## src/rtl/posi_sipo.sv

```systemverilog
// Serial-in / parallel-out shift register with an enable-gated, registered output word.
// Optional POSI_BIT_COUNT_EN adds a saturating shifted-bit counter and a `full` flag.
module posi_sipo #(
    parameter int n = 4
) (
    input  logic         clk,
    input  logic         rst,
    input  logic         load,
    input  logic         serial_in,
    input  logic         en_o,
    output logic [n-1:0] parallel_out
`ifdef POSI_BIT_COUNT_EN
    ,
    output logic         full
`endif
);

    logic [n-1:0] mem;
    logic [n-1:0] w_mem_next;

    // A one-bit word has no lower slice to shift, so it just takes the new bit.
    generate
        if (n == 1) begin : g_single
            assign w_mem_next = serial_in;
        end else begin : g_multi
            assign w_mem_next = {mem[n-2:0], serial_in};
        end
    endgenerate

    always_ff @(posedge clk or negedge rst) begin
        if (!rst) begin
            mem <= '0;
        end else if (load) begin
            mem <= w_mem_next;
        end
    end

    // Capture samples the pre-shift mem, since both registers update on the same edge.
    always_ff @(posedge clk or negedge rst) begin
        if (!rst) begin
            parallel_out <= '0;
        end else if (en_o) begin
            parallel_out <= mem;
        end
    end

`ifdef POSI_BIT_COUNT_EN
    localparam int CW = $clog2(n + 1);
    localparam logic [CW-1:0] CNT_MAX = CW'(n);

    logic [CW-1:0] cnt;

    always_ff @(posedge clk or negedge rst) begin
        if (!rst) begin
            cnt <= '0;
        end else if (en_o) begin
            cnt <= load ? CW'(1) : '0;
        end else if (load && (cnt != CNT_MAX)) begin
            cnt <= cnt + CW'(1);
        end
    end

    assign full = (cnt == CNT_MAX);
`endif

endmodule

```

## config.mk

```make
export PLATFORM = asap7
export DESIGN_NAME = posi_sipo
export DESIGN_NICKNAME = d
export VERILOG_FILES = /design/src/rtl/posi_sipo.sv
export SDC_FILE = /design/constraint.sdc
export NUM_CORES = 1
export LEC_CHECK = 0
export BUFFER_PORTS_ARGS = -buffer_cell BUFx4_ASAP7_75t_R
export CELL_PAD_IN_SITES_DETAIL_PLACEMENT = 1
export CELL_PAD_IN_SITES_GLOBAL_PLACEMENT = 1
export CORE_AREA = 1 1 5.1 5.3
export CORNER = WC
export DETAILED_ROUTE_END_ITERATION = 8
export DIE_AREA = 0 0 6.1 6.3
export PLACE_DENSITY = 0.6
export SETUP_SLACK_MARGIN = 5.0
export SLEW_MARGIN = 20
export SYNTH_ARGS = -nofsm -noshare
export SYNTH_HDL_FRONTEND = slang
export SYNTH_SLANG_ARGS = --single-unit
```

## constraint.sdc

```tcl
# times in ps, capacitances in fF
create_clock -name clk -period 220 [get_ports clk]
set_clock_uncertainty 15 [all_clocks]
set_input_delay 44 -clock clk [delete_from_list [all_inputs] [get_ports clk]]
set_output_delay 44 -clock clk [all_outputs]
set_load 1 [all_outputs]
```

---- After elaboration in Yosys (flattened, before gate mapping) ----
Index checks and enable logic that the tools add are counted.
storage, ports and cells
  flip-flop bits (word level) ............. 8
  input bits .............................. 5
  logic and storage cells ................. 2

---- Depth between registers and ports, before layout ----
Gate-level depths: netlist of the first run.
  depth after elaboration ................. 0
  gate-level depth with buffers ........... 3
  mapped depth without buffers ............ 2

---- Worst setup path before layout of the first run ----
Ideal clock, no wire load.
  kind .................................... register to register
  from .................................... register mem[0]
  to ...................................... register parallel_out[0]
  slack ................................... 6.6 ps
  arrival time ............................ 164.3 ps
  cell stages (with the launch flop) ...... 3
  clock period less this slack ............ 213.4 ps
  cells stage by stage .................... DFFASRHQNx1 -> NAND2x1 -> OA21x2
RTL lines
  what                    line  text
  from (decl)             18    logic [n-1:0] mem;
  from (signal assigned)  34    mem <= w_mem_next;
  to (signal assigned)    43    parallel_out <= mem;
  to (decl)               11    output logic [n-1:0] parallel_out

---- Worst setup path in the final report of the first run ----
  from .................................... register parallel_out[1]
  to ...................................... output parallel_out[1]
No word-level cell between the ends.

==> impl_summary.md, run 1 <==
Floorplanning
The die is 6.10 um wide. The number of rows in the core area is 15. The core region is 16.4 um2.

The die covers 38.4 um2. The die is 6.30 um tall. The initial core utilization is 31.6%. The boundary pin count is 9.

Synthesis
The number of different library cells in the post-synthesis netlist is 8. Synthesis inferred 8 register bits. The average cell area after synthesis is 0.153 um2. The proportion of netlist area held by the largest area contributor is 58.4%.

The share of synthesized area occupied by flip-flops and latches is 58.4%. The cell count after synthesis came out at 34. The combined area of all synthesized cells is 5.19 um2. The cell taking the most area after synthesis is DFFASRHQNx1_ASAP7_75t_R. For this run, the number of Yosys warnings is 1.

In the post-synthesis netlist, the biggest area contributors are DFFASRHQNx1_ASAP7_75t_R, OA21x2_ASAP7_75t_R, NAND2x1_ASAP7_75t_R.

Clock network
Counting every sink on the clock net gives 8. The H-tree depth reported by CTS is 1. The buffer type at the clock tree root is BUFx2_ASAP7_75t_R. The clock insertion delay at the later pin of the skew report is 54 ps. The total clock buffers created by CTS is 3. The clock passes through at most 2 buffers. The clock tree from TritonCTS is done. The clock-pin slew of the registers on the worst-case setup and hold paths is 23 ps.

Route
The count of antenna-violating nets left after detailed routing is 0. Wires add up to 89 um. The number of remaining DRC errors is 0. After detailed routing, the wire length on M2 is 30 um. The first routing iteration left 12 violations.

The vias per cell is 3.92. The highest routing layer actually used is M5. The detailed-router iteration count before antenna repair is 2. The amount of wire on M3 after detailed routing is 46 um.

In the detailed route, the total length drawn on M4 is 7 um. The routed layout has 341 vias. The average wire length per cell after detail routing is 1.02 um.

Worst setup path
The worst setup path is of the flip-flop to primary output kind. The origin of the critical flop-to-flop path is parallel_out[1]$_DFFE_PN0P_. The number of buffers and inverters on the critical path is 2. The internal reg-to-reg setup slack is -20 ps. The kind of cell adding the most delay to the critical path is flip-flops. The signal on the critical path passes through INVx1 > BUFx4f.

STA classifies the critical path endpoint as a primary output. The worst path arrival time is 198 ps. In this design, the stage delay of the slowest critical-path cell is 87 ps. At the worst endpoint, the required time is 161 ps. Of all nets on the critical path, the largest fanout is 2.

On the critical path, the stage with the largest delay is an instance of DFFASRHQNx1_ASAP7_75t_R. The startpoint kind of the worst setup timing path is a flip-flop. The endpoint of the most critical register-to-register path is parallel_out[1]$_DFFE_PN0P_. The number of cells on the worst reg-to-reg path is 4.

GRT
The number of global-route vias before repair was 380. Across every metal layer, demand over resource in global routing totals 3.35%. The aggregate global routing overflow is 0.

Entering global routing, the biggest net connects 9 pins. The global-route wire length before repair is 152 um.

STA
The top achievable clock speed is 3.89 GHz. Setup repair after global routing could not meet its margin everywhere. The final setup TNS is -155 ps. The share of the cycle needed by the critical path after routing is 117%. The number of hold-slack violations in the final timing report came to 0. The number of pins exceeding their max-slew limit in the final report is 0. The number of endpoints failing setup at the final stage is 5. The final setup slack of the worst path is -37.0 ps. For the pin with the worst max-slew slack, the measured transition is 66.6 ps. The final period demand of the worst path is 257 ps. The headroom to the max-slew limit is 79.2%.

Hold path
The min-delay analysis places its worst path in the category primary input to flip-flop. The worst hold path passes through 2 cells. The origin of the worst min-delay path is serial_in. For hold timing, the worst endpoint is mem[0]$_DFFE_PN0P_.

Placement
The instance area after placement is 6.90 um2. Routability-driven placement finished with a final weighted congestion of 0.458. OpenSTA, run right after detailed placement, puts the worst setup slack at 1.10 ps. The wire-length estimate of the detail-placed layout is 65.7 um. The count of buffers added on input and output ports is 8.

Outcome
The final reports fail on negative setup slack. The run finished, with violations left.

Finish
0 antenna diodes ended up in the layout. The multi-input gate area in the final layout is 1.52 um2. Counting the fill cells in the layout gives 115. The post-synthesis to final-layout area growth is 50.3%. The footprint of the flip-flops and latches is 3.03 um2. The area of all placed cells without fillers is 7.80 um2.

The ratio of cells with drive above 1 in the final layout is 49.1%. The net count reported at finish is 64.

Pwr
The power per cell area is 10500 nW/um2. Summed over all cells, the static leakage comes to 66.3 nW. The maximum ir drop on the vdd rail is 0.00251 V.

Job
The number of max-capacitance violations reported is 0.
## registers in the layout, indices dropped and copies added (netlist names)
signal / cells
parallel_out: 4
mem: 4
## synthesized netlist by cell type
master,n
BUFx6f_ASAP7_75t_R,2
NOR2x1_ASAP7_75t_R,1
TIEHIx1_ASAP7_75t_R,1
INVx1_ASAP7_75t_R,7
OA21x2_ASAP7_75t_R,7
NAND2x1_ASAP7_75t_R,7
AO21x2_ASAP7_75t_R,1
DFFASRHQNx1_ASAP7_75t_R,8
## routing by layer
metal | vias up | global-route usage [%]
M1 | 138 | -
M2 | 182 | 5.70
M3 | 13 | 6.43
M4 | 8 | 2.06
M5 | 0 | 2.39
M6 | 0 | 0
M7 | - | 0
## how the worst max path moves through the flow
stage / start / end / slack (ps) / cells after the start
global placement: mem[1]$_DFFE_PN0P_ / mem[2]$_DFFE_PN0P_ / 4 / 2
global route: parallel_out[1]$_DFFE_PN0P_ / parallel_out[1] / -47 / 2
CTS: parallel_out[1]$_DFFE_PN0P_ / parallel_out[1] / -37 / 2
detailed placement: mem[0]$_DFFE_PN0P_ / parallel_out[0]$_DFFE_PN0P_ / 1 / 2
floorplan: mem[0]$_DFFE_PN0P_ / parallel_out[0]$_DFFE_PN0P_ / 7 / 2
finish: parallel_out[1]$_DFFE_PN0P_ / parallel_out[1] / -37 / 2
## power breakdown
| part | leakage (nW) | switching (mW) | internal (mW) | total [mW] |
|---|---|---|---|---|
| Combinational | 42.4 | 0.00862 | 0.0140 | 0.0226 |
| Sequential | 21.1 | 0.00303 | 0.0348 | 0.0379 |
| Clock | 2.83 | 0.0105 | 0.0108 | 0.0213 |
| Total | 66.3 | 0.0222 | 0.0596 | 0.0818 |
## cell usage in the layout (no fill, tap or decap)
cell                     instances
AO21x2_ASAP7_75t_R               1
BUFx2_ASAP7_75t_R                8
BUFx3_ASAP7_75t_R                2
BUFx4_ASAP7_75t_R                4
BUFx4f_ASAP7_75t_R               2
BUFx6f_ASAP7_75t_R               2
DFFASRHQNx1_ASAP7_75t_R          8
INVx1_ASAP7_75t_R                5
INVx2_ASAP7_75t_R                2
NAND2x1_ASAP7_75t_R              7
NOR2x1_ASAP7_75t_R               1
OA21x2_ASAP7_75t_R               7
TIEHIx1_ASAP7_75t_R              8
## metrics by stage
step	cells	power (mW)	utilization, %	hold slack [ps]
5_1_grt	87	0.0854	47.6	17.4
3_5_place_dp	77	0.0557	42.0	34.5
4_1_cts	86	0.0802	46.4	19.1
2_1_floorplan	41	0.0496	-	0.752
6_report	87	0.0818	47.6	20.5
3_3_place_gp	77	0.0553	42.0	34.3
## repair_timing
action | in CTS | in global routing
pin swaps | 6 | 0
cloned | 0 | 0
setup endpoints to repair | 10 | 11
hold buffers | 2 | 0
setup buffers | 4 | 2
gates resized for setup | 4 | 6
endpoints found under the hold margin | 8 | 0
## layout make-up
type                            instances  area share (%)
Sequential cell                         8            38.9
Multi-Input combinational cell         16            19.4
Timing Repair Buffer                   15            18.9
Tap cell                               30            11.2
Tie cell                                8            4.49
Inverter                                7            4.30
Clock buffer                            3            2.80
## kinds of logic (layout without fill, tap and decap cells)
logic type | count (synthesis) | in the layout | share of synthesized area (%)
AO/OA/AOI/OAI | 8 | 8 | 15.7
flip-flops | 8 | 8 | 58.4
buffers and inverters | 9 | 25 | 11.5
AND/OR/NAND/NOR | 8 | 8 | 13.5
other | 1 | 8 | 0.843
No activity file was read; power rests on OpenSTA's default activity.
==> run 2: changes to the inputs <==
==> config.mk (replaced) <==
export PLATFORM = asap7
export DESIGN_NAME = posi_sipo
export DESIGN_NICKNAME = d
export VERILOG_FILES = /design/src/rtl/posi_sipo.sv
export SDC_FILE = /design/constraint.sdc
export NUM_CORES = 1
export LEC_CHECK = 0
export ABC_AREA = 1
export BUFFER_PORTS_ARGS = -buffer_cell BUFx4_ASAP7_75t_R
export CELL_PAD_IN_SITES_DETAIL_PLACEMENT = 1
export CELL_PAD_IN_SITES_GLOBAL_PLACEMENT = 1
export CORE_MARGIN = 1
export CORE_UTILIZATION = 35
export CORNER = WC
export DETAILED_ROUTE_END_ITERATION = 8
export PLACE_DENSITY = 0.63
export SETUP_SLACK_MARGIN = 10.0
export SLEW_MARGIN = 20
export SYNTH_ARGS = -nofsm -noshare
export SYNTH_HDL_FRONTEND = slang
export SYNTH_SLANG_ARGS = --single-unit
==> run 2 against run 1 <==
The run still ends with negative setup slack unresolved. Worst hold slack lost 10 ps. Sequential power decreased by 11%. Combinational power is 38% higher. Critical path depth unchanged. Synthesized cell count up 26%. Wire length grew 9.0%. Critical endpoint is now parallel_out[0]. Count of clock-buffer cells in the layout stayed put. Register-to-register slack barely moved. Synthesized area rose by 26%. Sequential share of layout area fell by 6.8 points. First-iteration DRC count decreased by 92%. Total power increased by 6.5%.
==> impl_summary.md, run 2 <==
Outcome
Status: complete, but fails checks (unchanged). Violations in the final reports: negative setup slack (unchanged).

Route
The total length of routed wires came to 97 um (was 89 um). The count of antenna-violating nets left after detailed routing is 0 (unchanged). The number of DRC markers after the initial detailed-route iteration is 1 (was 12). The detailed-route via count is 389 (was 341). The detailed-router iteration count before antenna repair is 2 (unchanged).

The vias per cell is 3.97 (was 3.92). The average wire length per cell after detail routing was 0.990 um (was 1.02 um). The number of remaining DRC errors is 0 (unchanged).

Clock network
The clock tree from TritonCTS is done (unchanged). The H-tree depth reported by CTS came to 1 (unchanged). The maximum root-to-sink buffer count is 2 (unchanged). The number of sinks on the clock net came to 8 (unchanged). The clock-pin slew of the registers on the worst-case setup and hold paths came to 23 ps (about the same). The total clock buffers created by CTS came to 3 (unchanged). The clock insertion delay at the later pin of the skew report is 55 ps (was 54 ps). The buffer type at the clock tree root is BUFx2_ASAP7_75t_R (unchanged).

Finish
The post-synthesis to final-layout area growth is 45.2% (was 50.3%). The final core area utilization is 54.8% (was 47.6%). The final antenna diode count is 0 (unchanged). The library cell used most frequently in the layout, excluding fill and tap cells, is NAND2x1_ASAP7_75t_R. Most used cells in the layout excluding fill and tap cells: NAND2x1_ASAP7_75t_R, NAND2x2_ASAP7_75t_R, BUFx2_ASAP7_75t_R, DFFASRHQNx1_ASAP7_75t_R, TIEHIx1_ASAP7_75t_R (was BUFx2_ASAP7_75t_R, DFFASRHQNx1_ASAP7_75t_R, TIEHIx1_ASAP7_75t_R). The net count reported at finish came to 75 (was 64). Biggest regs: mem: 4 flops, parallel_out: 4 flops (unchanged). The filler cell count is 129 (was 115). The ratio of cells with drive above 1 in the final layout is 55.9% (was 49.1%).

Floorplanning
The boundary pin count came to 9 (unchanged). The area of the core region is 17.3 um2 (was 16.4 um2). The number of rows in the core area is 15 (unchanged). The die outline width is 6.32 um (was 6.10 um). The area of the die is 39.9 um2 (was 38.4 um2).

The die height came to 6.32 um (was 6.30 um). The initial core utilization is 37.7% (was 31.6%).

Hold path
The path type of the worst min-delay path was primary input to flip-flop (unchanged). The hold path endpoint is mem[0]$_DFFE_PN0P_ (unchanged). The number of stages on the worst hold path came to 3 (was 2). The origin of the worst min-delay path is serial_in (unchanged).

Synthesis
The proportion of netlist area held by the largest area contributor is 46.5% (was 58.4%). The cell taking the most area after synthesis is DFFASRHQNx1_ASAP7_75t_R (unchanged). The average cell area after synthesis came to 0.152 um2 (was 0.153 um2). Commonest cells in the netlist: NAND2x1_ASAP7_75t_R, DFFASRHQNx1_ASAP7_75t_R, NAND2x2_ASAP7_75t_R, INVx3_ASAP7_75t_R (was DFFASRHQNx1_ASAP7_75t_R, INVx1_ASAP7_75t_R, NAND2x1_ASAP7_75t_R, OA21x2_ASAP7_75t_R, BUFx6f_ASAP7_75t_R). Leading cell types by total area after synthesis: DFFASRHQNx1_ASAP7_75t_R, NAND2x1_ASAP7_75t_R, NAND2x2_ASAP7_75t_R (was DFFASRHQNx1_ASAP7_75t_R, OA21x2_ASAP7_75t_R, NAND2x1_ASAP7_75t_R). The share of synthesized area occupied by flip-flops and latches came to 46.5% (was 58.4%). The most frequently used cell type in the post-synthesis netlist was NAND2x1_ASAP7_75t_R (was DFFASRHQNx1_ASAP7_75t_R). The number of standard cells after synthesis is 43 (was 34). The count of yosys warnings during synthesis is 1 (unchanged).

The primary flip-flop cell chosen by synthesis mapping is DFFASRHQNx1_ASAP7_75t_R (unchanged). The number of different library cells in the post-synthesis netlist is 11 (was 8). The number of synthesized register bits is 8 (unchanged).

The combined area of all synthesized cells is 6.52 um2 (was 5.19 um2). The share of async-settable or async-resettable flops after synthesis is 100% (unchanged).

GRT
The M3 track utilization from global routing came to 6.72% (was 6.43%). The aggregate global routing overflow came to 0 (unchanged). The number of global-route vias before repair is 412 (was 380). The routing usage on M4 came to 1.65% (was 2.06%).

The pin count of the biggest net entering global routing came to 9 (unchanged). The most congested layer reported by global routing is M2 (was M3). The total track usage is 3.63% (was 3.35%). The M2 usage in global routing is 7.18% (was 5.70%). The global-route wire length before repair was 176 um (was 152 um).

Placement
The number of input and output port buffers inserted is 8 (unchanged). The final RePlAce weighted congestion came to 0.474 (was 0.458). The estimated wirelength of the detail-placed design is 72.6 um (was 65.7 um).

Pwr
The part of the power in combinational logic is 36.0% (was 27.7%). The switching power is 0.0293 mW (was 0.0222 mW). The share of total power in sequential cells came to 38.6% (was 46.3%). The maximum ir drop on the vdd rail is 0.00198 V (was 0.00251 V).

The internal power of the cells is 0.0577 mW (was 0.0596 mW). The switching part of the total came to 33.7% (was 27.1%). The power per cell area is 9210 nW/um2 (was 10500 nW/um2). The sum of internal, switching and leakage power is 0.0871 mW (was 0.0818 mW). The clock power share is 25.4% (was 26.1%). The leakage power total is 91.6 nW (was 66.3 nW).

STA
The number of hold-slack violations in the final timing report is 0 (unchanged). The top achievable clock speed was 3.88 GHz (was 3.89 GHz). The headroom to the max-slew limit is 81.7% (was 79.2%).

The final setup slack of the worst path came to -38.0 ps (was -37.0 ps). The share of the cycle needed by the critical path after routing is 117% (about the same). Unrepaired setup endpoints after global routing: yes (unchanged). The number of pins exceeding their max-slew limit in the final report is 0 (unchanged). The final period demand of the worst path is 258 ps (was 257 ps).

The slew at the pin closest to its max-slew limit came to 58.6 ps (was 66.6 ps). The worst hold margin is 10.4 ps (was 20.5 ps). The number of endpoints failing setup at the final stage is 5 (unchanged).

Worst setup path
The number of cells on the worst reg-to-reg path is 5 (was 4). The startpoint kind of the worst setup timing path is a flip-flop (unchanged). The internal reg-to-reg setup slack is -19 ps (was -20 ps).

The type of the worst setup path is flip-flop to primary output (unchanged). The data required time at the worst endpoint came to 161 ps (about the same). The endpoint of the most critical register-to-register path is parallel_out[3]$_DFFE_PN0P_ (was parallel_out[1]$_DFFE_PN0P_). The type of destination of the critical path is a primary output (unchanged). The largest driver fanout on the critical path is 2 (unchanged). The origin of the critical flop-to-flop path is parallel_out[3]$_DFFE_PN0P_ (was parallel_out[1]$_DFFE_PN0P_). The worst path arrival time is 199 ps (was 198 ps).

Job
The number of max-capacitance violations reported is 0 (unchanged).
## run 2: power by group through the flow
stage	Sequential, mW	Clock (mW)	Combinational (mW)
2_1_floorplan	0.0341	0	0.0170
3_3_place_gp	0.0341	0	0.0239
3_5_place_dp	0.0342	0	0.0241
4_1_cts	0.0337	0.0225	0.0291
5_1_grt	0.0339	0.0240	0.0331
6_report	0.0337	0.0221	0.0313
## run 2: cell type report
type | instances | area (um2) | area share (%)
well taps | 30 | 0.875 | 9.24
repair buffers | 16 | 1.62 | 17.1
inverters | 10 | 0.744 | 7.86
multi-input cells | 23 | 2.62 | 27.7
clock buffers | 3 | 0.219 | 2.31
flip-flops and latches | 8 | 3.03 | 32.0
tie cells | 8 | 0.350 | 3.70
## run 2: kinds of logic after synthesis
kind of cell,after synthesis,share of synthesized area [%]
flip-flops,8,46.5
AND/OR/NAND/NOR,22,35.8
AO/OA/AOI/OAI,1,1.79
other,1,0.671
buffers and inverters,11,15.2
## run 2: what timing repair did
| action | in CTS | in global routing |
|---|---|---|
| pin swaps | 0 | 5 |
| resized for setup | 9 | 6 |
| hold buffers | 2 | 0 |
| setup buffers | 4 | 2 |
| endpoints found under the setup margin | 5 | 11 |
| endpoints found under the hold margin | 8 | 0 |
## run 2: how the worst max path moves through the flow
stage / cells past startpoint / slack [ps] / endpoint / start
2_1_floorplan: 3 / 9 / mem[1]$_DFFE_PN0P_ / mem[0]$_DFFE_PN0P_
3_3_place_gp: 3 / 9 / mem[1]$_DFFE_PN0P_ / mem[0]$_DFFE_PN0P_
3_5_place_dp: 3 / 10 / mem[1]$_DFFE_PN0P_ / mem[0]$_DFFE_PN0P_
4_1_cts: 2 / -38 / parallel_out[3] / parallel_out[3]$_DFFE_PN0P_
5_1_grt: 2 / -46 / parallel_out[3] / parallel_out[3]$_DFFE_PN0P_
6_report: 2 / -38 / parallel_out[0] / parallel_out[0]$_DFFE_PN0P_
## run 2: metal layers
layer	vias to the layer above	wire length, um	share of wire [%]
M5	0	3	3.1
M4	5	7	7.2
M1	160	-	-
M6	0	0	0
M7	-	0	0
M2	205	37	38
M3	19	48	49
## run 2: critical path, stage by stage, from the launching register on
cell and delay [ps]:
DFFASRHQNx1_ASAP7_75t_R 99, INVx3_ASAP7_75t_R 20, BUFx6f_ASAP7_75t_R 25
## run 2: stage by stage
stage,setup WS [ps],setup TNS (ps),std cells,instance area (um2)
CTS,-37.9,-152,97,9.17
floorplan,9.26,0,50,6.82
detailed placement,10.2,0,88,8.33
global placement,9.45,0,88,8.33
global route,-46.1,-220,98,9.46
finish,-38.0,-168,98,9.46
==> run 3: changes to the inputs <==
--- a/config.mk
+++ b/config.mk
@@ -13,6 +13,7 @@
 export CORE_UTILIZATION = 35
 export CORNER = WC
 export DETAILED_ROUTE_END_ITERATION = 8
+export MAX_ROUTING_LAYER = M5
 export PLACE_DENSITY = 0.63
 export SETUP_SLACK_MARGIN = 10.0
 export SLEW_MARGIN = 20
==> constraint.sdc (replaced) <==
# times in ps, capacitances in fF
create_clock -name clk -period 220 [get_ports clk]
set_clock_uncertainty 15 [all_clocks]
set_input_delay 44 -clock clk [delete_from_list [all_inputs] [get_ports clk]]
set_output_delay 44 -clock clk [all_outputs]
set_load 5 [all_outputs]
==> run 3 against run 2 <==
The flow still finishes with violations (negative setup slack). Fmax down 2.0%. Sequential share of layout area about the same. Via count down 4.4%. Critical endpoint is now parallel_out[2]. Worst setup slack worse by 5.3 ps.
==> impl_summary.md, run 3 (synthesized netlist as in run 2, its figures left out) <==
GRT
The M2 usage in global routing came to 6.24% (was 7.18%). The number of global-route vias before repair is 406 (was 412). The global-route wire length before repair is 169 um (was 176 um). The pin count of the biggest net entering global routing is 9 (unchanged).

The total track usage came to 4.61% (was 3.63%). The aggregate global routing overflow is 0 (unchanged). The most congested layer reported by global routing is M3 (was M2). The routing usage on M4 is 1.44% (was 1.65%). The M3 track utilization from global routing is 7.35% (was 6.72%).

Hold path
The origin of the worst min-delay path is serial_in (unchanged). The path type of the worst min-delay path is primary input to flip-flop (unchanged). The hold path endpoint is mem[0]$_DFFE_PN0P_ (unchanged). The number of stages on the worst hold path is 3 (unchanged).

Finish
The net count reported at finish came to 75 (unchanged). The final antenna diode count is 0 (unchanged). Biggest regs: mem: 4 flops, parallel_out: 4 flops (unchanged). The leading cell type in the layout, fill and taps excluded is NAND2x1_ASAP7_75t_R (unchanged). The final core area utilization was 54.9% (was 54.8%). The post-synthesis to final-layout area growth is 45.4% (was 45.2%). Most used cells in the layout excluding fill and tap cells: NAND2x1_ASAP7_75t_R, NAND2x2_ASAP7_75t_R, DFFASRHQNx1_ASAP7_75t_R, TIEHIx1_ASAP7_75t_R, BUFx2_ASAP7_75t_R (was NAND2x1_ASAP7_75t_R, NAND2x2_ASAP7_75t_R, BUFx2_ASAP7_75t_R, DFFASRHQNx1_ASAP7_75t_R, TIEHIx1_ASAP7_75t_R). The ratio of cells with drive above 1 in the final layout came to 55.9% (unchanged). The count of non-filler cells in the finished layout is 98 (unchanged).

STA
The number of hold-slack violations in the final timing report is 0 (unchanged). The top achievable clock speed is 3.80 GHz (was 3.88 GHz). The number of pins exceeding their max-slew limit in the final report came to 0 (unchanged). Unrepaired setup endpoints after global routing: yes (unchanged). The worst hold margin is 9.59 ps (was 10.4 ps). The number of endpoints failing setup at the final stage is 5 (unchanged). The final period demand of the worst path is 263 ps (was 258 ps).

The share of the cycle needed by the critical path after routing is 120% (was 117%). The slew at the pin closest to its max-slew limit was 57.5 ps (was 58.6 ps). The headroom to the max-slew limit is 82.0% (was 81.7%).

The final setup slack of the worst path is -43.3 ps (was -38.0 ps).

Worst setup path
The startpoint kind of the worst setup timing path is a flip-flop (unchanged). The highest-delay cell along the critical path is DFFASRHQNx1_ASAP7_75t_R (unchanged). The data required time at the worst endpoint came to 161 ps (about the same). The type of the worst setup path is flip-flop to primary output (unchanged). The type of destination of the critical path is a primary output (unchanged).

The worst path arrival time is 204 ps (was 199 ps). The endpoint of the most critical register-to-register path is parallel_out[3]$_DFFE_PN0P_ (unchanged). The number of cells on the worst reg-to-reg path is 5 (unchanged). The largest driver fanout on the critical path came to 2 (unchanged). The origin of the critical flop-to-flop path is parallel_out[3]$_DFFE_PN0P_ (unchanged).

The critical path's largest stage delay is 99 ps (about the same). Cell chain of the critical path: INVx3 > BUFx6f (unchanged). The internal reg-to-reg setup slack is -22 ps (was -19 ps).

Floorplanning
The area of the die is 39.9 um2 (unchanged). The area of the core region is 17.3 um2 (unchanged). The boundary pin count is 9 (unchanged). The die height came to 6.32 um (unchanged). The die outline width is 6.32 um (unchanged). The number of rows in the core area is 15 (unchanged). The initial core utilization came to 37.7% (unchanged).

Clock network
The clock-pin slew of the registers on the worst-case setup and hold paths was 24 ps (was 23 ps). The H-tree depth reported by CTS is 1 (unchanged). The total clock buffers created by CTS is 3 (unchanged). The buffer type at the clock tree root is BUFx2_ASAP7_75t_R (unchanged). The number of sinks on the clock net is 8 (unchanged).

The clock insertion delay at the later pin of the skew report is 55 ps (about the same). The clock tree from TritonCTS is done (unchanged). The maximum root-to-sink buffer count is 2 (unchanged).

Outcome
Violations in the final reports: negative setup slack (unchanged). Status: complete, but fails checks (unchanged).

Route
The number of remaining DRC errors is 0 (unchanged). The detailed-route via count is 372 (was 389). The vias per cell was 3.80 (was 3.97). The average wire length per cell after detail routing was 1.00 um (was 0.990 um).

The number of DRC markers after the initial detailed-route iteration came to 2 (was 1). The total length of routed wires is 98 um (was 97 um). The detailed-router iteration count before antenna repair is 2 (unchanged). The count of antenna-violating nets left after detailed routing was 0 (unchanged).

Pwr
The power per cell area is 9590 nW/um2 (was 9210 nW/um2). The leakage power total is 92.3 nW (was 91.6 nW). The maximum ir drop on the vdd rail is 0.00223 V (was 0.00198 V).

Placement
The estimated wirelength of the detail-placed design came to 70.1 um (was 72.6 um). The number of input and output port buffers inserted is 8 (unchanged). The final RePlAce weighted congestion is 0.482 (was 0.474).

The post-placement cell count is 88 (unchanged).

Job
The number of max-capacitance violations reported was 0 (unchanged).
-- run 3: worst max path at each step --
stage                                      from                 end  slack (ps)  cells past startpoint
floorplan                    mem[0]$_DFFE_PN0P_  mem[1]$_DFFE_PN0P_           9                      3
global placement    parallel_out[3]$_DFFE_PN0P_     parallel_out[3]           8                      2
detailed placement  parallel_out[1]$_DFFE_PN0P_     parallel_out[1]           7                      2
CTS                 parallel_out[3]$_DFFE_PN0P_     parallel_out[3]         -42                      2
global route        parallel_out[3]$_DFFE_PN0P_     parallel_out[3]         -52                      2
finish              parallel_out[2]$_DFFE_PN0P_     parallel_out[2]         -43                      2
-- run 3: stage by stage --
stage	setup WS, ps	cell area (um2)	setup TNS [ps]	power [mW]
2_1_floorplan	9.26	6.82	0	0.0548
3_3_place_gp	8.31	8.33	0	0.0617
3_5_place_dp	7.41	8.33	0	0.0620
4_1_cts	-42.1	9.23	-167	0.0890
5_1_grt	-52.4	9.48	-233	0.0947
6_report	-43.3	9.48	-191	0.0909
-- run 3: repair_timing --
| item | in CTS | in global routing |
|---|---|---|
| hold buffers | 2 | 0 |
| pin swaps | 1 | 10 |
| endpoints found under the setup margin | 6 | 11 |
| gates resized for setup | 10 | 6 |
| cloned | 0 | 0 |
| setup buffers | 4 | 4 |
| endpoints found under the hold margin | 8 | 0 |
-- run 3: worst max-delay path: cells and delay by family, from the launching register on --
kind	cells	cell delay (ps)
flops	1	99
buf+inv	2	50
-- run 3: report_power, final --
| part | internal, mW | switching (mW) | total, mW |
|---|---|---|---|
| combinational | 0.0159 | 0.0194 | 0.0353 |
| clock | 0.0108 | 0.0110 | 0.0219 |
| sequential | 0.0312 | 0.00254 | 0.0337 |
-- run 3: area by class of cell --
class,count,area [um2]
fill,130,7.80
tap,30,0.875
sequential,8,3.03
clock buffer,3,0.219
timing repair buffer,16,1.63
tie,8,0.350
multi-input combinational,23,2.62
inverter,10,0.744
-- run 3: routing by layer --
metal	up-vias	routed length [um]
M1	160	-
M4	5	4
M2	196	39
M6	0	0
M5	0	3
M7	-	0
M3	11	51
